==> src/rtl/writeback_unit_if.sv <==
// Writeback stage bus: start request, load/ALU operands, memory read return and register file write port.
// The master drives requests and memory data; the slave is the writeback unit.
interface writeback_unit_if #(
  parameter int XLEN = 32
);
  logic            start;
  logic            is_load;
  logic [4:0]      rd_in;
  logic [2:0]      funct3;
  logic [1:0]      addr_lo;
  logic [XLEN-1:0] alu_result;
  logic [XLEN-1:0] mem_rdata;
  logic            mem_rvalid;
  logic            busy;
  logic            done;
  logic [1:0]      err_code;
  logic            rf_we;
  logic [4:0]      rf_rd;
  logic [XLEN-1:0] rf_wdata;

  modport master (
    output start, is_load, rd_in, funct3, addr_lo, alu_result, mem_rdata, mem_rvalid,
    input  busy, done, err_code, rf_we, rf_rd, rf_wdata
  );

  modport slave (
    input  start, is_load, rd_in, funct3, addr_lo, alu_result, mem_rdata, mem_rvalid,
    output busy, done, err_code, rf_we, rf_rd, rf_wdata
  );
endinterface

==> src/rtl/writeback_unit.sv <==
// Writeback stage: writes ALU results or extracted load data to the register file,
// reporting misaligned, illegal-funct3 and memory-timeout loads instead of writing.
module writeback_unit #(
  parameter int XLEN        = 32,
  parameter int TIMEOUT_CYC = 16
) (
  input  logic             clk,
  input  logic             rst,
  writeback_unit_if.slave  bus
);

  localparam int CNT_W = (TIMEOUT_CYC > 1) ? $clog2(TIMEOUT_CYC) : 1;
  localparam logic [CNT_W-1:0] CNT_LAST = CNT_W'(TIMEOUT_CYC - 1);

  localparam logic [1:0] ERR_OK       = 2'b00;
  localparam logic [1:0] ERR_MISALIGN = 2'b01;
  localparam logic [1:0] ERR_ILLEGAL  = 2'b10;
  localparam logic [1:0] ERR_TIMEOUT  = 2'b11;

  typedef enum logic [1:0] {
    ST_IDLE     = 2'd0,
    ST_WAIT_MEM = 2'd1,
    ST_WRITE    = 2'd2
  } state_e;

  function automatic logic f3_legal(input logic [2:0] f3);
    logic ok_v;
    case (f3)
      3'b000, 3'b001, 3'b010, 3'b100, 3'b101: ok_v = 1'b1;
      default:                                ok_v = 1'b0;
    endcase
    return ok_v;
  endfunction

  function automatic logic misaligned(input logic [2:0] f3, input logic [1:0] lo);
    logic mis_v;
    case (f3)
      3'b001, 3'b101: mis_v = lo[0];
      3'b010:         mis_v = (lo != 2'b00);
      default:        mis_v = 1'b0;
    endcase
    return mis_v;
  endfunction

  // Byte/half lanes are selected from the aligned word, then sign- or zero-extended.
  function automatic logic [XLEN-1:0] extract_load(
    input logic [XLEN-1:0] word,
    input logic [2:0]      f3,
    input logic [1:0]      lo
  );
    logic [7:0]      byte_v;
    logic [15:0]     half_v;
    logic [XLEN-1:0] res_v;
    byte_v = word[{lo, 3'b000} +: 8];
    half_v = word[{lo[1], 4'b0000} +: 16];
    case (f3)
      3'b000:  res_v = {{(XLEN-8){byte_v[7]}}, byte_v};
      3'b001:  res_v = {{(XLEN-16){half_v[15]}}, half_v};
      3'b100:  res_v = {{(XLEN-8){1'b0}}, byte_v};
      3'b101:  res_v = {{(XLEN-16){1'b0}}, half_v};
      default: res_v = word;
    endcase
    return res_v;
  endfunction

  state_e          state_r, state_s;
  logic [4:0]      rd_r, rd_s;
  logic [2:0]      funct3_r, funct3_s;
  logic [1:0]      addr_lo_r, addr_lo_s;
  logic [XLEN-1:0] wdata_r, wdata_s;
  logic [1:0]      err_r, err_s;
  logic [CNT_W-1:0] cnt_r, cnt_s;
  logic            busy_r, busy_s;
  logic            done_r, done_s;
  logic            we_r, we_s;

  // Next-state and next-output logic; outputs are derived from the next state so they register cleanly.
  always_comb begin
    state_s   = state_r;
    rd_s      = rd_r;
    funct3_s  = funct3_r;
    addr_lo_s = addr_lo_r;
    wdata_s   = wdata_r;
    err_s     = ERR_OK;
    cnt_s     = cnt_r;
    case (state_r)
      ST_IDLE: begin
        if (bus.start) begin
          rd_s      = bus.rd_in;
          funct3_s  = bus.funct3;
          addr_lo_s = bus.addr_lo;
          if (!bus.is_load) begin
            wdata_s = bus.alu_result;
            err_s   = ERR_OK;
            state_s = ST_WRITE;
          end else if (!f3_legal(bus.funct3)) begin
            err_s   = ERR_ILLEGAL;
            state_s = ST_WRITE;
          end else if (misaligned(bus.funct3, bus.addr_lo)) begin
            err_s   = ERR_MISALIGN;
            state_s = ST_WRITE;
          end else begin
            cnt_s   = '0;
            state_s = ST_WAIT_MEM;
          end
        end else begin
          state_s = ST_IDLE;
        end
      end
      ST_WAIT_MEM: begin
        // A response on the last counted cycle still beats the timeout.
        if (bus.mem_rvalid) begin
          wdata_s = extract_load(bus.mem_rdata, funct3_r, addr_lo_r);
          err_s   = ERR_OK;
          state_s = ST_WRITE;
        end else if (cnt_r == CNT_LAST) begin
          err_s   = ERR_TIMEOUT;
          state_s = ST_WRITE;
        end else begin
          cnt_s   = cnt_r + CNT_W'(1);
          state_s = ST_WAIT_MEM;
        end
      end
      ST_WRITE: begin
        state_s = ST_IDLE;
      end
      default: begin
        state_s = ST_IDLE;
      end
    endcase
    busy_s = (state_s != ST_IDLE);
    done_s = (state_s == ST_WRITE);
    we_s   = done_s && (err_s == ERR_OK) && (rd_s != 5'd0);
  end

  // State and output registers with synchronous reset.
  always_ff @(posedge clk) begin
    if (rst) begin
      state_r   <= ST_IDLE;
      rd_r      <= 5'd0;
      funct3_r  <= 3'd0;
      addr_lo_r <= 2'd0;
      wdata_r   <= '0;
      err_r     <= ERR_OK;
      cnt_r     <= '0;
      busy_r    <= 1'b0;
      done_r    <= 1'b0;
      we_r      <= 1'b0;
    end else begin
      state_r   <= state_s;
      rd_r      <= rd_s;
      funct3_r  <= funct3_s;
      addr_lo_r <= addr_lo_s;
      wdata_r   <= wdata_s;
      err_r     <= err_s;
      cnt_r     <= cnt_s;
      busy_r    <= busy_s;
      done_r    <= done_s;
      we_r      <= we_s;
    end
  end

  assign bus.busy     = busy_r;
  assign bus.done     = done_r;
  assign bus.err_code = err_r;
  assign bus.rf_we    = we_r;
  assign bus.rf_rd    = rd_r;
  assign bus.rf_wdata = wdata_r;

endmodule
==> src/flat_wrapper.sv <==
// flat-port wrapper written by rule: the top's interface ports become plain ports
module writeback_unit_flat 
#(
  parameter int XLEN        = 32,
  parameter int TIMEOUT_CYC = 16
)
  (clk, rst, bus_start, bus_is_load, bus_rd_in, bus_funct3, bus_addr_lo, bus_alu_result, bus_mem_rdata, bus_mem_rvalid, bus_busy, bus_done, bus_err_code, bus_rf_we, bus_rf_rd, bus_rf_wdata);
  writeback_unit_if #(.XLEN(XLEN)) bus_i ();
  input  logic clk;
  input  logic rst;
  input wire logic [$bits(bus_i.start)-1:0] bus_start;
  input wire logic [$bits(bus_i.is_load)-1:0] bus_is_load;
  input wire logic [$bits(bus_i.rd_in)-1:0] bus_rd_in;
  input wire logic [$bits(bus_i.funct3)-1:0] bus_funct3;
  input wire logic [$bits(bus_i.addr_lo)-1:0] bus_addr_lo;
  input wire logic [$bits(bus_i.alu_result)-1:0] bus_alu_result;
  input wire logic [$bits(bus_i.mem_rdata)-1:0] bus_mem_rdata;
  input wire logic [$bits(bus_i.mem_rvalid)-1:0] bus_mem_rvalid;
  output wire logic [$bits(bus_i.busy)-1:0] bus_busy;
  output wire logic [$bits(bus_i.done)-1:0] bus_done;
  output wire logic [$bits(bus_i.err_code)-1:0] bus_err_code;
  output wire logic [$bits(bus_i.rf_we)-1:0] bus_rf_we;
  output wire logic [$bits(bus_i.rf_rd)-1:0] bus_rf_rd;
  output wire logic [$bits(bus_i.rf_wdata)-1:0] bus_rf_wdata;
  assign bus_i.start = bus_start;
  assign bus_i.is_load = bus_is_load;
  assign bus_i.rd_in = bus_rd_in;
  assign bus_i.funct3 = bus_funct3;
  assign bus_i.addr_lo = bus_addr_lo;
  assign bus_i.alu_result = bus_alu_result;
  assign bus_i.mem_rdata = bus_mem_rdata;
  assign bus_i.mem_rvalid = bus_mem_rvalid;
  assign bus_busy = bus_i.busy;
  assign bus_done = bus_i.done;
  assign bus_err_code = bus_i.err_code;
  assign bus_rf_we = bus_i.rf_we;
  assign bus_rf_rd = bus_i.rf_rd;
  assign bus_rf_wdata = bus_i.rf_wdata;
  writeback_unit #(.XLEN(XLEN), .TIMEOUT_CYC(TIMEOUT_CYC)) u_core (.clk(clk), .rst(rst), .bus(bus_i));
endmodule
==> config.mk <==
export PLATFORM = ihp-sg13g2
export DESIGN_NAME = writeback_unit_flat
export DESIGN_NICKNAME = d
export VERILOG_FILES = /design/src/rtl/writeback_unit_if.sv /design/src/rtl/writeback_unit.sv /design/src/flat_wrapper.sv
export SDC_FILE = /design/constraint.sdc
export NUM_CORES = 1
export LEC_CHECK = 0
export BUFFER_PORTS_ARGS = -buffer_cell sg13g2_buf_2
export CAP_MARGIN = 10
export CORE_UTILIZATION = 28
export DETAILED_ROUTE_END_ITERATION = 12
export SYNTH_ARGS = -nofsm -noshare
export SYNTH_HDL_FRONTEND = slang
export SYNTH_SLANG_ARGS = --single-unit
==> constraint.sdc <==
create_clock -name clk -period 1.5 [get_ports clk]
set_clock_uncertainty 0.15 [all_clocks]
set_input_delay 0 -clock clk [delete_from_list [all_inputs] [get_ports clk]]
set_output_delay 0 -clock clk [all_outputs]
set_load 0.03 [all_outputs]
==> ihp-sg13g2_excerpts/config.mk <==
# From ihp-sg13g2/config.mk (excerpt)
# A value set with ?= is a default, which the design's own settings replace.
export DONT_USE_CELLS += \
sg13g2_lgcp_1 \
sg13g2_sighold \
sg13g2_slgcp_1 \
sg13g2_dfrbp_2
export IO_PLACER_V ?= Metal2
export IO_PLACER_H ?= Metal3
export CORE_MARGIN ?= 17.5
export PLACE_DENSITY ?= 0.65
export MIN_ROUTING_LAYER    ?= Metal2
export MAX_ROUTING_LAYER    ?= Metal5
==> ihp-sg13g2_excerpts/tech.lef <==
# From ihp-sg13g2/lef/sg13g2_tech.lef (excerpt)
LAYER Metal1
  TYPE ROUTING ;
  DIRECTION HORIZONTAL ;
  PITCH 0.42 ;
  WIDTH 0.16 ;
END Metal1
LAYER Metal2
  TYPE ROUTING ;
  DIRECTION VERTICAL ;
  PITCH 0.48 ;
  WIDTH 0.20 ;
END Metal2
LAYER Metal3
  TYPE ROUTING ;
  DIRECTION HORIZONTAL ;
  PITCH 0.42 ;
  WIDTH 0.20 ;
END Metal3
LAYER Metal4
  TYPE ROUTING ;
  DIRECTION VERTICAL ;
  PITCH 0.48 ;
  WIDTH 0.20 ;
END Metal4
LAYER Metal5
  TYPE ROUTING ;
  DIRECTION HORIZONTAL ;
  PITCH 0.42 ;
  WIDTH 0.20 ;
END Metal5
# From ihp-sg13g2/lef/sg13g2_stdcell.lef (excerpt)
SITE CoreSite
  CLASS CORE ;
  SIZE 0.48 BY 3.78 ;
END CoreSite
==> ihp-sg13g2_excerpts/setRC.tcl <==
# From ihp-sg13g2/setRC.tcl (excerpt)
# kohm/um and pF/um, for estimates until the routed wires are extracted.
set_layer_rc -layer Metal2 -resistance 2.53519E-03 -capacitance 1.69121E-04
set_layer_rc -layer Metal3 -resistance 1.54329E-03 -capacitance 1.82832E-04
set_layer_rc -layer Metal4 -resistance 6.31424E-04 -capacitance 1.66454E-04
set_layer_rc -layer Metal5 -resistance 6.84051E-04 -capacitance 8.57431E-05
set_wire_rc -signal -resistance 2.07259E-03 -capacitance 1.73072E-04
set_wire_rc -clock -resistance 2.48603E-03 -capacitance 1.44812E-04
==> ihp-sg13g2_excerpts/cells.lib <==
/* Parts of the Liberty data used for synthesis and timing (excerpt, values as in the source). It
   holds, for a selection of cell families, the type with the most total area after synthesis of run
   1. It also covers part of the worst setup path after layout of run 1. Some of that path's arcs
   have their delay table, in full. The other tables are samples, cut to their first index points.
   Everything else is left out. */
/* ihp-sg13g2/lib/sg13g2_stdcell_typ_1p20V_25C.lib */
library (sg13g2_stdcell_typ_1p20V_25C) {
  delay_model : table_lookup;
  capacitive_load_unit (1,pf);
  leakage_power_unit : "1pW";
  time_unit : "1ns";
  voltage_unit : "1V";
  nom_temperature : 25;
  nom_voltage : 1.2;
  operating_conditions (sg13g2_stdcell_typ_1p20V_25C) {
    process : 1;
    temperature : 25;
    voltage : 1.2;
  }
  power_lut_template (POWER_7x7ds1) {
    variable_1 : input_transition_time;
    variable_2 : total_output_net_capacitance;
  }
  lu_table_template (TIMING_DELAY_7x7ds1) {
    variable_1 : input_net_transition;
    variable_2 : total_output_net_capacitance;
  }
  power_lut_template (passive_POWER_7x1ds1) {
    variable_1 : input_transition_time;
  }
  cell (sg13g2_a21o_1) {
    area : 12.7008;
    cell_leakage_power : 158.296;
    pin (X) {
      direction : "output";
      function : "((A1*A2)+B1)";
      internal_power () {
        related_pin : "B1";
        rise_power (POWER_7x7ds1) {
          index_1 ("0.0186, 0.0966, 0.174");
          index_2 ("0.001, 0.0234");
          values ( \
            "0.0061412, 0.0065501", \
            "0.00579136, 0.00613839", \
            "0.00579832, 0.00602943" \
          );
        }
      }
    }
    pin (A1) {
      direction : "input";
      capacitance : 0.00271758;
    }
    pin (A2) {
      direction : "input";
      capacitance : 0.00280734;
    }
    pin (B1) {
      direction : "input";
      capacitance : 0.00263163;
    }
  }
  cell (sg13g2_buf_2) {
    area : 9.072;
    pin (X) {
      direction : "output";
      function : "A";
      timing () {
        related_pin : "A";
        timing_sense : positive_unate;
        timing_type : combinational;
        cell_rise (TIMING_DELAY_7x7ds1) {
          index_1 ("0.0186, 0.0966, 0.174, 0.3294, 0.6408, 1.263, 2.5074");
          index_2 ("0.001, 0.0468, 0.078, 0.1296, 0.216, 0.36, 0.6");
          values ( \
            "0.0560683, 0.126202, 0.169967, 0.241918, 0.362315, 0.562233, 0.895548", \
            "0.0935084, 0.164723, 0.20844, 0.280341, 0.400506, 0.601202, 0.934418", \
            "0.117733, 0.190429, 0.234213, 0.306203, 0.42641, 0.626761, 0.960431", \
            "0.152792, 0.229717, 0.272788, 0.344359, 0.46425, 0.664215, 0.997503", \
            "0.200937, 0.287749, 0.330368, 0.401223, 0.520785, 0.719891, 1.05289", \
            "0.26609, 0.368462, 0.411913, 0.48229, 0.601108, 0.800279, 1.13212", \
            "0.354724, 0.48041, 0.528316, 0.600564, 0.719995, 0.917843, 1.24889" \
          );
        }
      }
    }
    pin (A) {
      direction : "input";
      capacitance : 0.00261926;
    }
  }
  cell (sg13g2_buf_4) {
    area : 14.5152;
    cell_leakage_power : 337.354;
    pin (X) {
      direction : "output";
      function : "A";
    }
    pin (A) {
      direction : "input";
      capacitance : 0.00370215;
    }
  }
  cell (sg13g2_dfrbpq_1) {
    area : 48.9888;
    cell_leakage_power : 510.516;
    pin (Q) {
      direction : "output";
      function : "IQ";
    }
    pin (CLK) {
      direction : "input";
      capacitance : 0.00276968;
      internal_power () {
        rise_power (passive_POWER_7x1ds1) {
          index_1 ("0.0186, 0.0966, 0.174");
          values ( \
            "0.0110468, 0.0106605, 0.0106869" \
          );
        }
      }
    }
    pin (D) {
      direction : "input";
      capacitance : 0.00141962;
    }
    pin (RESET_B) {
      direction : "input";
      capacitance : 0.00508666;
    }
    ff (IQ,IQN) {
      clear : "RESET_B'";
      clocked_on : "CLK";
      next_state : "D";
    }
  }
  cell (sg13g2_nand2_1) {
    area : 7.2576;
    cell_leakage_power : 81.2456;
    pin (Y) {
      direction : "output";
      function : "!(A*B)";
      timing () {
        related_pin : "B";
        timing_sense : negative_unate;
        timing_type : combinational;
        cell_fall (TIMING_DELAY_7x7ds1) {
          index_1 ("0.0186, 0.0966, 0.174, 0.3294, 0.6408, 1.263, 2.5074");
          index_2 ("0.001, 0.0234, 0.039, 0.0648, 0.108, 0.18, 0.3");
          values ( \
            "0.0350609, 0.128175, 0.191859, 0.297118, 0.473446, 0.766725, 1.25585", \
            "0.0596944, 0.16506, 0.229528, 0.335047, 0.5114, 0.805367, 1.2942", \
            "0.0739712, 0.196359, 0.264002, 0.370969, 0.547623, 0.84148, 1.33094", \
            "0.0923331, 0.247586, 0.323694, 0.43819, 0.618674, 0.913244, 1.40263", \
            "0.116725, 0.327295, 0.421046, 0.55329, 0.750662, 1.05624, 1.54838", \
            "0.151386, 0.445147, 0.56843, 0.735453, 0.970356, 1.31214, 1.83084", \
            "0.202186, 0.606791, 0.781096, 1.00635, 1.30755, 1.72415, 2.31785" \
          );
        }
      }
    }
    pin (A) {
      direction : "input";
      capacitance : 0.00288593;
    }
    pin (B) {
      direction : "input";
      capacitance : 0.00297812;
    }
  }
  cell (sg13g2_o21ai_1) {
    area : 9.072;
    cell_leakage_power : 126.64;
    pin (Y) {
      direction : "output";
      function : "!((A1+A2)*B1)";
    }
    pin (A1) {
      direction : "input";
      capacitance : 0.00337155;
    }
    pin (A2) {
      direction : "input";
      capacitance : 0.0033406;
    }
    pin (B1) {
      direction : "input";
      capacitance : 0.00320963;
    }
  }
}
## The excerpt's cells in the synthesized netlist of run 1

Cells by type:

| library cell | count | area (um2) |
|---|---|---|
| dfrbpq_1 | 52 | 2,547.4 |
| a21o_1 | 42 | 533.4 |
| nand2_1 | 62 | 450.0 |
| o21ai_1 | 37 | 335.7 |
| buf_4 | 10 | 145.2 |
| buf_2 | 7 | 63.5 |
| types not in the excerpt (26) | 158 | 1,665.1 |
| total | 368 | 5,740.2 |

## Worst setup path after layout of run 1, arc by arc

Extracted parasitics: loads include the wires, and delays are computed at the effective capacitance, not at the whole load.

- Path kind: reg2reg
- Clock arrival at the launching flip-flop: 0.1725 ns

Arc by arc:

| library cell | arc | edge in and out | input wire delay (ns) | slew at the input (ns) | load (pF) | arc delay (ns) |
|---|---|---|---|---|---|---|
| dfrbpq_1 | CLK to Q | rise to rise | 0.0000 | 0.0324 | 0.0263 | 0.2364 |
| nand2b_1 | A_N to Y | rise to rise | 0.0001 | 0.1126 | 0.0162 | 0.1346 |
| buf_2 | A to X | rise to rise | 0.0004 | 0.0915 | 0.0349 | 0.1433 |
| buf_2 | A to X | rise to rise | 0.0007 | 0.0810 | 0.0368 | 0.1409 |
| buf_1 | A to X | rise to rise | 0.0008 | 0.0846 | 0.0170 | 0.1251 |
| nand2_1 | B to Y | rise to fall | 0.0000 | 0.0777 | 0.0070 | 0.0810 |
| a221oi_1 | B2 to Y | fall to rise | 0.0001 | 0.0551 | 0.0079 | 0.1827 |
| a21o_1 | B1 to X | rise to rise | 0.0002 | 0.1634 | 0.0026 | 0.1103 |

- Arrival time: 1.3289 ns
- Data required time: 1.4090 ns
- Setup slack: 0.0801 ns

==> key figures, run 1 <==
GRT
  • Metal4 usage: 0.00242
  • Metal3 Use GR: 0.114
  • Largest net degree at the start of global routing: 9
  • Total GRT Usage: 0.0713
  • First-pass GRT wire length: between 20000 and 30000 um
  • Gr busiest metal: Metal2
  • GRT overflow: 0
  • Metal2 Use GR: 0.176
  • Vias in the first global route: between 3k and 4k
  • Initial antenna violation count: 0

Clock network
  • H-tree depth: 3
  • CTS tree: done
  • CTS Root Cell: buf_8
  • Clock-pin transition on the worst setup and hold timing paths: about 0.030 ns
  • CTS Buf Count: 9
  • Clock sinks: 52
  • Clk Latency, worst-skew pair: 0.17 ns
  • CTS Buffer Depth: 2

Power and ir drop
  • Static Leak: between 700 and 800 nW
  • Worst VDD drop: about 0.0093 V
  • Total power: ~0.0034 W
  • PwrDens: ~400 mW/mm^2

STA
  • Setup violations, final: 0
  • Number of max-fanout violations in the final report: 0
  • Final Cycle Share: 0.947
  • Slew margin rel.: 0.874
  • Setup slack after layout: roughly 0.08 ns
  • Slew at the pin closest to its max-slew limit: ~0.32 ns
  • Max Slew Vio Count: 0
  • Period minus WS final: 1.42 ns
  • Final hold vios: 0
  • RSZ-0062 raised after global routing: true
  • F_max: roughly 0.70 GHz

Yosys
  • Synth Cell Area: 0.00574 sq mm
  • Post-Syn Instances: 368
  • Top FF cell, synth: dfrbpq_1
  • Yosys reg bits: 52
  • Synthesis Warnings: 1
  • Netlist cell types: 32
  • Mapped Avg Cell Area: 15.6 sq um
  • Sequential fraction of the synthesis area: 0.444

Route
  • Wire length after detailed routing: approximately 17000 um
  • Via count: about 3.6k
  • ANT nets after route: 0
  • Initial drt markers: 248
  • 1st-pass router iterations: 4
  • Via/cell ratio: approximately 5.6
  • Remaining DRCs: 0
  • Avg WL per Cell: around 26 um

Floorplan
  • Chip Height: 178 um
  • Tapcells: 0
  • Initial core utilization: 0.288
  • DIE WIDTH: about 180 um
  • # IOs: between 100 and 150
  • Die area: ~0.032 sq mm
  • Core Rows: 37
  • Core Box Area: about 0.020 sq mm

Worst setup path
  • Crit path DAT: between 1 and 1.5 ns
  • Worst path max stage delay: between 0.2 and 0.25 ns
  • Setup Crit Path Kind: reg -> reg
  • Cell family with most CP delay: buffers and inverters
  • Worst EP required: between 1 and 1.5 ns
  • Startpoint Class: register
  • CP most frequent cell: buf_2
  • Worst Setup End Kind: register
  • Worst Path Max Fanout: 8
  • Critical path buffers and inverters: 3
  • CP max stage cell: dfrbpq_1
  • Cells along the critical path: nand2b_1, buf_2, buf_2, buf_1, nand2_1, a221oi_1, a21o_1

Final layout
  • Diodes inserted: 0
  • Share of layout cells above drive strength 1: 0.235
  • Synth-to-Final Area Change: 49.6%
  • Final nets: 712

Worst hold path
  • HP Class: in -> reg

Flow run
  • Max-cap violations: 0

Placed design
  • GP Congestion: a little over 0.5
  • Dpl hpwl: 13300 um
  • Worst slack, placed: between 0.07 and 0.08 ns
  • Port Buf Inserts: 120

Run status
  • Outcome: complete, no violations
## metal layers
metal / vias up / wire, um
Metal1: 1855 / -
Metal2: 1605 / 8860
Metal3: 92 / 7430
Metal4: 2 / 481
Metal5: - / 7
## final timing paths
path / cells past startpoint / slack, ns / endpoint / start
worst max-delay path: 7 / 0.08 / u_core.bus.rf_wdata[20] / u_core.state_r[1]
worst min-delay path: 4 / 0.007 / u_core.bus.rf_wdata[25] / bus_mem_rdata[25]
worst max register to register: 7 / 0.08 / u_core.bus.rf_wdata[20] / u_core.state_r[1]
worst min register to register: 2 / 0.14 / u_core.bus.rf_wdata[8] / u_core.bus.rf_wdata[8]
## worst reg2reg max path, delay by kind of cell (launching register included)
family | cells | stage delay, ns
compound gates | 2 | 0.29
flops | 1 | 0.24
buf+inv | 3 | 0.41
simple gates | 2 | 0.21
## power breakdown
group,total (W),internal [W],switching [W]
logic,0.000599,0.000289,0.000310
clock network,0.000815,0.000451,0.000364
registers,0.00200,0.00197,0.0000296
## state kept, by name, summed over array words and instances (netlist names)
register and count:
u_core.bus.rf_wdata 32, u_core.bus.busy 1, u_core.addr_lo_r 2, u_core.bus.rf_rd 5
u_core.bus.rf_we 1, u_core.funct3_r 3, u_core.state_r 2, u_core.bus.err_code 2
u_core.cnt_r 4
## cell type report
cell class	instances	area (sq um)
Fill cell	1261	11400
Multi-Input combinational cell	274	2760
Timing Repair Buffer	232	2610
Sequential cell	52	2550
Tie cell	52	377
Clock buffer	9	212
Inverter	12	65.3
Clock inverter	4	21.8
## cells by family (layout without fill, tap and decap cells)
family	after synthesis	in the layout	share of synthesized area
AO/OA/AOI/OAI	150	150	0.296
multiplexers	2	2	0.00632
other	1	52	0.00126
buffers and inverters	41	257	0.0752
AND/OR/NAND/NOR	122	122	0.178
flip-flops	52	52	0.444
## layout by cell type, fill, tap and decap left out, types with 4 or more instances in the layout
master and instances:
a21o_1 42, inv_1 16, and2_1 8, buf_1 26, nand3_1 4, tiehi 52
nor2b_1 12, a22oi_1 15, a21oi_1 27, nor3_1 5, buf_2 132, dfrbpq_1 52
dlygate4sd3_1 71, nand2_1 62, buf_8 11, nor2_1 12, o21ai_1 37, a221oi_1 29
## synth_stat cells, drive strengths merged, types with 4 or more instances
master / n / share of area
buf: 29 / 0.064
inv: 12 / 0.011
and2: 8 / 0.013
nor2b: 13 / 0.021
a221oi: 29 / 0.073
nor3: 6 / 0.011
a22oi: 15 / 0.028
nor2: 13 / 0.017
a21o: 42 / 0.093
nand3: 4 / 0.0063
o21ai: 37 / 0.058
nand2: 63 / 0.080
dfrbpq: 52 / 0.44
a21oi: 27 / 0.043
## stage by stage
step	instance area [sq um]	hold slack, ns	std cells	utilization	setup TNS [ns]
after floorplan	6110	-0.0442	419	-	0
after global placement	7190	0.0293	551	0.360	0
after detailed placement	7190	0.0380	551	0.360	0
after CTS	8580	0.000166	635	0.430	0
after global routing	8590	0.00639	635	0.431	-0.0122
final	8590	0.00692	635	0.431	0
## timing repair
| item | in CTS | in global routing |
|---|---|---|
| resized for setup | 0 | 5 |
| hold buffers | 71 | 0 |
| hold endpoints to repair | 51 | 0 |
| setup buffers | 0 | 0 |
| setup endpoints to repair | 0 | 14 |
Note: power is estimated with default switching activity, not from simulation.
==> inputs of run 2 (changes only) <==
--- a/config.mk
+++ b/config.mk
@@ -6,7 +6,8 @@
 export NUM_CORES = 1
 export LEC_CHECK = 0
 export BUFFER_PORTS_ARGS = -buffer_cell sg13g2_buf_2
-export CAP_MARGIN = 10
+export CAP_MARGIN = 30
+export CORE_ASPECT_RATIO = 1.2
 export CORE_UTILIZATION = 28
 export DETAILED_ROUTE_END_ITERATION = 12
 export SYNTH_ARGS = -nofsm -noshare
==> run 2 against run 1 <==
  * Sequential share of layout area is 0.11 points lower
  * Die area is 0.13% higher
  * Sequential cell count stayed put
  * Non-clock buffer count is 7 higher
  * Combinational power hardly changed
  * Sequential power hardly changed
  * Register-to-register slack better by 0.02 ns
  * Clock power is 0.9% higher
  * Utilization is 0.31 points lower
  * Clock-buffer cell count stayed put
  * Largest cell class unchanged
  * First-iteration DRC count is 1.2% lower
==> key figures, run 2 (synthesized netlist as in run 1, its figures left out) <==
Route
  • Routed Metal3 length: 7320 um (-1.5%)
  • Avg WL per Cell: 26.3 um (-0.35%)
  • WL Metal2: 8880 um (+0.32%)
  • Remaining DRCs: 0 (unchanged)
  • ANT nets after route: 0 (unchanged)
  • 1st-pass router iterations: 4 (unchanged)
  • Initial drt markers: 245 (-1.2%)
  • Via/cell ratio: 5.67 (+1.3%)
  • Wire length after detailed routing: 16900 um (+0.75%)
  • Via count: 3641 (+2.4%)
  • Routed wl Metal4: 701 um (+46%)

Clock network
  • CTS Buffer Depth: 2 (unchanged)
  • CTS tree: done
  • CTS Root Cell: buf_8
  • CTS Buf Count: 9 (unchanged)
  • H-tree depth: 3 (unchanged)
  • Clock sinks: 52 (unchanged)
  • Clk Latency, worst-skew pair: 0.18 ns (about the same)
  • Clock-pin transition on the worst setup and hold timing paths: 0.03 ns (about the same)

Worst setup path
  • Worst Setup End Kind: register
  • CP most frequent cell: dlygate4sd3_1
  • Worst reg-to-reg setup slack: 0.10 ns (+0.02 ns)
  • FF-to-FF End: u_core.bus.rf_wdata[23]
  • Crit path DAT: 1.33 ns (about the same)
  • FF-to-FF path depth: 7 (unchanged)
  • RR Startpoint: u_core.state_r[0]
  • Startpoint Class: primary input
  • Worst EP required: 1.41 ns (about the same)
  • Setup Crit Path Kind: in -> reg
  • Worst path max stage delay: 0.37 ns (+0.13 ns)
  • Worst Path Max Fanout: 3 (-5)
  • CP max stage cell: dlygate4sd3_1
  • Cells along the critical path: dlygate4sd3_1, buf_2, nand2b_1, nor3_1, buf_1, o21ai_1, a21oi_1, dlygate4sd3_1

Floorplan
  • Die area: 0.0318 sq mm (+0.13%)
  • Initial core utilization: 0.285 (-0.00316)
  • # IOs: 121 (unchanged)
  • Tapcells: 0 (unchanged)
  • Chip Height: 192 um (+7.7%)
  • Core Rows: 41 (+11%)
  • Core Box Area: 0.0202 sq mm (+1.1%)
  • DIE WIDTH: 166 um (-7.0%)

STA
  • Number of max-fanout violations in the final report: 0 (unchanged)
  • Slew at the pin closest to its max-slew limit: 0.329 ns (+0.0138 ns)
  • Final hold vios: 0 (unchanged)
  • F_max: 0.705 GHz (+0.13%)
  • Setup violations, final: 0 (unchanged)
  • RSZ-0062 raised after global routing: false
  • Slew margin rel.: 0.869 (-0.00552)
  • Setup TNS: 0 ns (unchanged)
  • Final Cycle Share: 0.945 (-0.00119)
  • Period minus WS final: 1.42 ns (-0.00179 ns)
  • Max Slew Vio Count: 0 (unchanged)

GRT
  • Initial antenna violation count: 0 (unchanged)
  • Vias in the first global route: 3669 (-3.6%)
  • GRT overflow: 0 (unchanged)
  • First-pass GRT wire length: 25300 um (-1.0%)
  • Largest net degree at the start of global routing: 9 (unchanged)
  • Total GRT Usage: 0.0714 (+0.0000894)

Final layout
  • Most common cell after layout, fill and taps aside: buf_2
  • Final nets: 719 (+0.98%)
  • Fillers: 1252 (-0.71%)
  • Multi-input gate area: 0.00276 sq mm (about the same)
  • Register area: 0.00255 sq mm (unchanged)
  • Synth-to-Final Area Change: 50.2%
  • Share of layout cells above drive strength 1: 0.221 (-0.0135)
  • Final Non-Filler Cells: 642 (+1.1%)
  • Commonest non-fill, non-tap cells in the layout: buf_2 (128), dlygate4sd3_1 (74), nand2_1 (62), dfrbpq_1 (52), tiehi (52)
  • Diodes inserted: 0 (unchanged)
  • Fin area: 0.00862 sq mm (+0.38%)
  • Max reg flops: 32 (unchanged)

Placed design
  • Port Buf Inserts: 120 (unchanged)
  • GP Congestion: 0.549 (+5.6%)
  • Dpl hpwl: 13200 um (-0.59%)
  • Placed Instance Area: 0.00715 sq mm (-0.48%)
  • Placed Cells: 553 (+0.36%)

Power and ir drop
  • Worst VDD drop: 0.0125 V (+34%)
  • PwrDens: 398 mW/mm^2 (about the same)
  • Total power: 0.00343 W (+0.30%)
  • Static Leak: 776 nW (+2.0%)

Worst hold path
  • HP Class: in -> reg
  • HP Start: bus_mem_rdata[24]
  • WHS Path Cells: 4 (unchanged)
  • Hold worst-path end: u_core.bus.rf_wdata[24]

Flow run
  • Max-cap violations: 0 (unchanged)

Run status
  • Outcome: complete, no violations
==> run 2: cell count changes in the layout (fill, tap and decap cells not counted), moves of 2 or more <==
cell | previous run | this run
buf_8 | 11 | 9
buf_1 | 26 | 37
buf_2 | 132 | 128
dlygate4sd3_1 | 71 | 74
==> run 2: how the worst max path moves through the flow <==
stage | from | to | slack (ns) | cells after the start
2_1_floorplan | u_core.state_r[1] | u_core.bus.rf_wdata[6] | 0.23 | 7
3_3_place_gp | u_core.state_r[1] | u_core.bus.rf_wdata[12] | 0.06 | 7
3_5_place_dp | u_core.state_r[1] | u_core.bus.rf_wdata[15] | 0.05 | 7
4_1_cts | bus_start | u_core.bus.rf_wdata[15] | 0.009 | 9
5_1_grt | u_core.state_r[0] | u_core.bus.rf_wdata[24] | 0.0009 | 7
6_report | bus_start | u_core.bus.err_code[0] | 0.08 | 8
==> run 2: cell type report <==
| cell class | count | area share |
|---|---|---|
| tie | 52 | 0.0438 |
| sequential | 52 | 0.296 |
| clock buffer | 9 | 0.0246 |
| multi-input combinational | 274 | 0.320 |
| inverter | 12 | 0.00758 |
| clock inverter | 4 | 0.00253 |
| timing repair buffer | 239 | 0.306 |
==> run 2: repair_timing <==
item	4_1_cts	5_1_grt
setup buffers	0	2
hold endpoints to repair	52	0
gates resized for setup	0	4
hold buffers	74	0
endpoints found under the setup margin	0	24
==> run 2: metrics by stage <==
stage | setup slack, ns | utilization | hold slack [ns]
2_1_floorplan | 0.226 | - | -0.0442
3_3_place_gp | 0.0576 | 0.355 | 0.0323
3_5_place_dp | 0.0487 | 0.355 | 0.0337
4_1_cts | 0.00860 | 0.426 | 0.00290
5_1_grt | 0.000908 | 0.428 | 0.00441
6_report | 0.0819 | 0.428 | 0.0124
==> run 2: metal layers <==
layer   up-vias  share of wire  track usage
Metal1     1873              -            -
Metal2     1679           0.53        0.191
Metal3       89           0.43        0.105
Metal4        0          0.041      0.00102
Metal5        -              0            0
==> run 2: power by group <==
part           total [W]  switching (W)  internal, W
Clock           0.000822       0.000371     0.000450
Combinational   0.000601       0.000312     0.000289
Sequential       0.00200      0.0000310      0.00197
Total            0.00343       0.000714      0.00271
==> run 2: critical path: cells and delay by family <==
family          cells  cell delay (ns)
buf+inv             4             0.96
simple gates        2             0.24
compound gates      2             0.13
==> inputs of run 3 (changes only) <==
--- a/config.mk
+++ b/config.mk
@@ -5,6 +5,7 @@
 export SDC_FILE = /design/constraint.sdc
 export NUM_CORES = 1
 export LEC_CHECK = 0
+export ABC_AREA = 1
 export BUFFER_PORTS_ARGS = -buffer_cell sg13g2_buf_2
 export CAP_MARGIN = 30
 export CORE_ASPECT_RATIO = 1.2
==> run 3 against run 2 <==
  * Highest routed layer unchanged
  * Wire length decreased by 2.0%
  * Sequential cell count did not move
  * Die area fell by 0.61%
==> key figures, run 3 <==
Worst setup path
  • Startpoint Class: primary input
  • Worst EP required: 1.41 ns (about the same)
  • Worst reg-to-reg setup slack: 0.12 ns (+0.02 ns)
  • Setup Crit Path Kind: in -> reg
  • Crit path DAT: 1.34 ns (about the same)
  • Worst Path Max Fanout: 4 (+1)
  • Worst Setup End Kind: register

Power and ir drop
  • PwrDens: 397 mW/mm^2 (-0.24%)
  • Worst VDD drop: 0.00395 V (-68%)
  • Sw frac: 0.209 (+0.000699)
  • Comb pwr share: 0.185 (+0.010)
  • Reg power frac: 0.586 (about the same)
  • Pint: 0.00272 W (+0.34%)
  • Static Leak: 734 nW (-5.4%)
  • Switching pwr: 0.000719 W (+0.76%)
  • Clock Power Share: 0.230 (-0.010)

STA
  • Slew margin rel.: 0.863 (-0.00615)
  • Setup violations, final: 0 (unchanged)
  • Final hold vios: 0 (unchanged)
  • Period minus WS final: 1.43 ns (+0.0125 ns)
  • Setup TNS: 0 ns (unchanged)
  • Number of max-fanout violations in the final report: 0 (unchanged)
  • Max Slew Vio Count: 0 (unchanged)
  • F_max: 0.699 GHz (-0.87%)
  • RSZ-0062 raised after global routing: false
  • Slew at the pin closest to its max-slew limit: 0.345 ns (+0.0154 ns)
  • Final Cycle Share: 0.954 (+0.00832)

Final layout
  • Synth-to-Final Area Change: 52.3%
  • Commonest non-fill, non-tap cells in the layout: nand2_1 (136), buf_2 (130), dlygate4sd3_1 (70), a21oi_1 (63), inv_1 (56)
  • Share of layout cells above drive strength 1: 0.209 (-0.0126)
  • Most common cell after layout, fill and taps aside: nand2_1
  • Max reg flops: 32 (unchanged)
  • Final nets: 796 (+11%)
  • Diodes inserted: 0 (unchanged)
  • Fin area: 0.00868 sq mm (+0.67%)

Clock network
  • Clk Latency, worst-skew pair: 0.17 ns (about the same)
  • Clock-pin transition on the worst setup and hold timing paths: 0.03 ns (about the same)
  • CTS Buffer Depth: 2 (unchanged)
  • CTS Buf Count: 9 (unchanged)
  • H-tree depth: 3 (unchanged)
  • CTS tree: done
  • CTS Root Cell: buf_8
  • Clock sinks: 52 (unchanged)

GRT
  • GRT overflow: 0 (unchanged)
  • Total GRT Usage: 0.0703 (-0.00116)
  • First-pass GRT wire length: 24500 um (-3.0%)
  • Initial antenna violation count: 0 (unchanged)
  • Largest net degree at the start of global routing: 9 (unchanged)
  • Vias in the first global route: 3711 (+1.1%)

Route
  • 1st-pass router iterations: 4 (unchanged)
  • Via count: 3646 (+0.14%)
  • Via/cell ratio: 5.07 (-11%)
  • Wire length after detailed routing: 16600 um (-2.0%)
  • Remaining DRCs: 0 (unchanged)
  • Initial drt markers: 231 (-5.7%)
  • ANT nets after route: 0 (unchanged)
  • Avg WL per Cell: 23.0 um (-13%)

Placed design
  • Placed Instance Area: 0.00727 sq mm (+1.7%)
  • Port Buf Inserts: 120 (unchanged)
  • Dpl hpwl: 13300 um (+0.40%)
  • GP Congestion: 0.506 (-7.7%)

Yosys
  • Top cells by count, synth: nand2_1 (136), a21oi_1 (63), dfrbpq_1 (52), inv_1 (52), nand3_1 (46)
  • Synth top area share: 0.447 (+0.00337)
  • Synthesis Warnings: 1 (unchanged)
  • Top FF cell, synth: dfrbpq_1
  • Post-Syn Instances: 444 (+21%)
  • Yosys reg bits: 52 (unchanged)
  • Sequential fraction of the synthesis area: 0.447 (+0.00337)
  • Mapped Avg Cell Area: 12.8 sq um (-18%)
  • Synth top area cells: dfrbpq_1 (45%), nand2_1 (17%), a21oi_1 (10%)
  • Netlist cell types: 23 (-28%)
  • Synth Cell Area: 0.00570 sq mm (-0.76%)
  • Post-synth top area cell: dfrbpq_1
  • Count leader, synth: nand2_1

Floorplan
  • Core Box Area: 0.0196 sq mm (-2.8%)
  • Chip Height: 191 um (-0.31%)
  • Core Rows: 40 (-2.4%)
  • # IOs: 121 (unchanged)
  • Initial core utilization: 0.291 (+0.00598)
  • Tapcells: 0 (unchanged)
  • Die area: 0.0316 sq mm (-0.61%)
  • DIE WIDTH: 165 um (-0.30%)

Worst hold path
  • HP Class: in -> reg

Flow run
  • Max-cap violations: 0 (unchanged)

Run status
  • Outcome: complete, no violations
[run 3: timing repair]
item / in CTS / in global routing
setup buffers: 0 / 2
hold endpoints to repair: 50 / 0
gates resized for setup: 0 / 6
hold buffers: 70 / 0
setup endpoints to repair: 0 / 26
[run 3: area by class of cell]
class,instances,area [sq um]
Sequential cell,52,2550
Inverter,52,283
Clock buffer,9,212
Tie cell,52,377
Fill cell,1224,10900
Multi-Input combinational cell,316,2650
Timing Repair Buffer,234,2580
Clock inverter,4,21.8
[run 3: cells by family (layout without fill, tap and decap cells)]
logic type,count (synthesis),after routing,synth area share
buffers and inverters,75,299,0.0879
other,1,52,0.00127
AOI/OAI and AO/OA,90,90,0.146
muxes,1,1,0.00318
DFF,52,52,0.447
and+or+nand+nor,225,225,0.314
[run 3: worst paths after layout]
kind                               start                      end  cells after the start
setup / recovery           bus_funct3[1]        u_core.state_r[0]                     10
hold reg to reg   u_core.bus.rf_wdata[1]   u_core.bus.rf_wdata[1]                      2
setup reg to reg     u_core.addr_lo_r[1]   u_core.bus.rf_wdata[0]                      7
hold / removal         bus_mem_rdata[16]  u_core.bus.rf_wdata[16]                      5
[run 3: through the flow]
step / worst slack (ns) / util / power, W / hold slack, ns / cells
6_report: 0.0694 / 0.443 / 0.00344 / 0.00707 / 719
5_1_grt: 0.00230 / 0.443 / 0.00359 / 0.0277 / 719
4_1_cts: 0.0474 / 0.441 / 0.00347 / 0.000510 / 717
3_5_place_dp: 0.116 / 0.371 / 0.00255 / 0.0424 / 634
3_3_place_gp: 0.138 / 0.371 / 0.00254 / 0.0374 / 634
2_1_floorplan: 0.293 / - / 0.00233 / -0.0973 / 495
[run 3: critical path, cell delays in order]
cell and delay [ns]:
dlygate4sd3_1 0.36, buf_2 0.10, inv_1 0.05, nand2_1 0.04
nand2_1 0.07, nand2_1 0.05, nand3_1 0.13, buf_2 0.11
a21oi_1 0.06, dlygate4sd3_1 0.38
[run 3: layer usage]
metal	vias to the layer above	wire (um)	GRT usage
Metal5	-	0	0
Metal4	0	809	0.00298
Metal3	104	6900	0.104
Metal2	1577	8850	0.182
Metal1	1965	-	-
[run 3: power by group through the flow]
| stage | clock network [W] | registers, W | logic, W |
|---|---|---|---|
| after CTS | 0.000824 | 0.00202 | 0.000631 |
| after detailed placement | 0 | 0.00203 | 0.000514 |
| after global placement | 0 | 0.00203 | 0.000509 |
| after floorplan | 0 | 0.00209 | 0.000242 |
| final | 0.000790 | 0.00202 | 0.000636 |
| after global routing | 0.000871 | 0.00202 | 0.000697 |
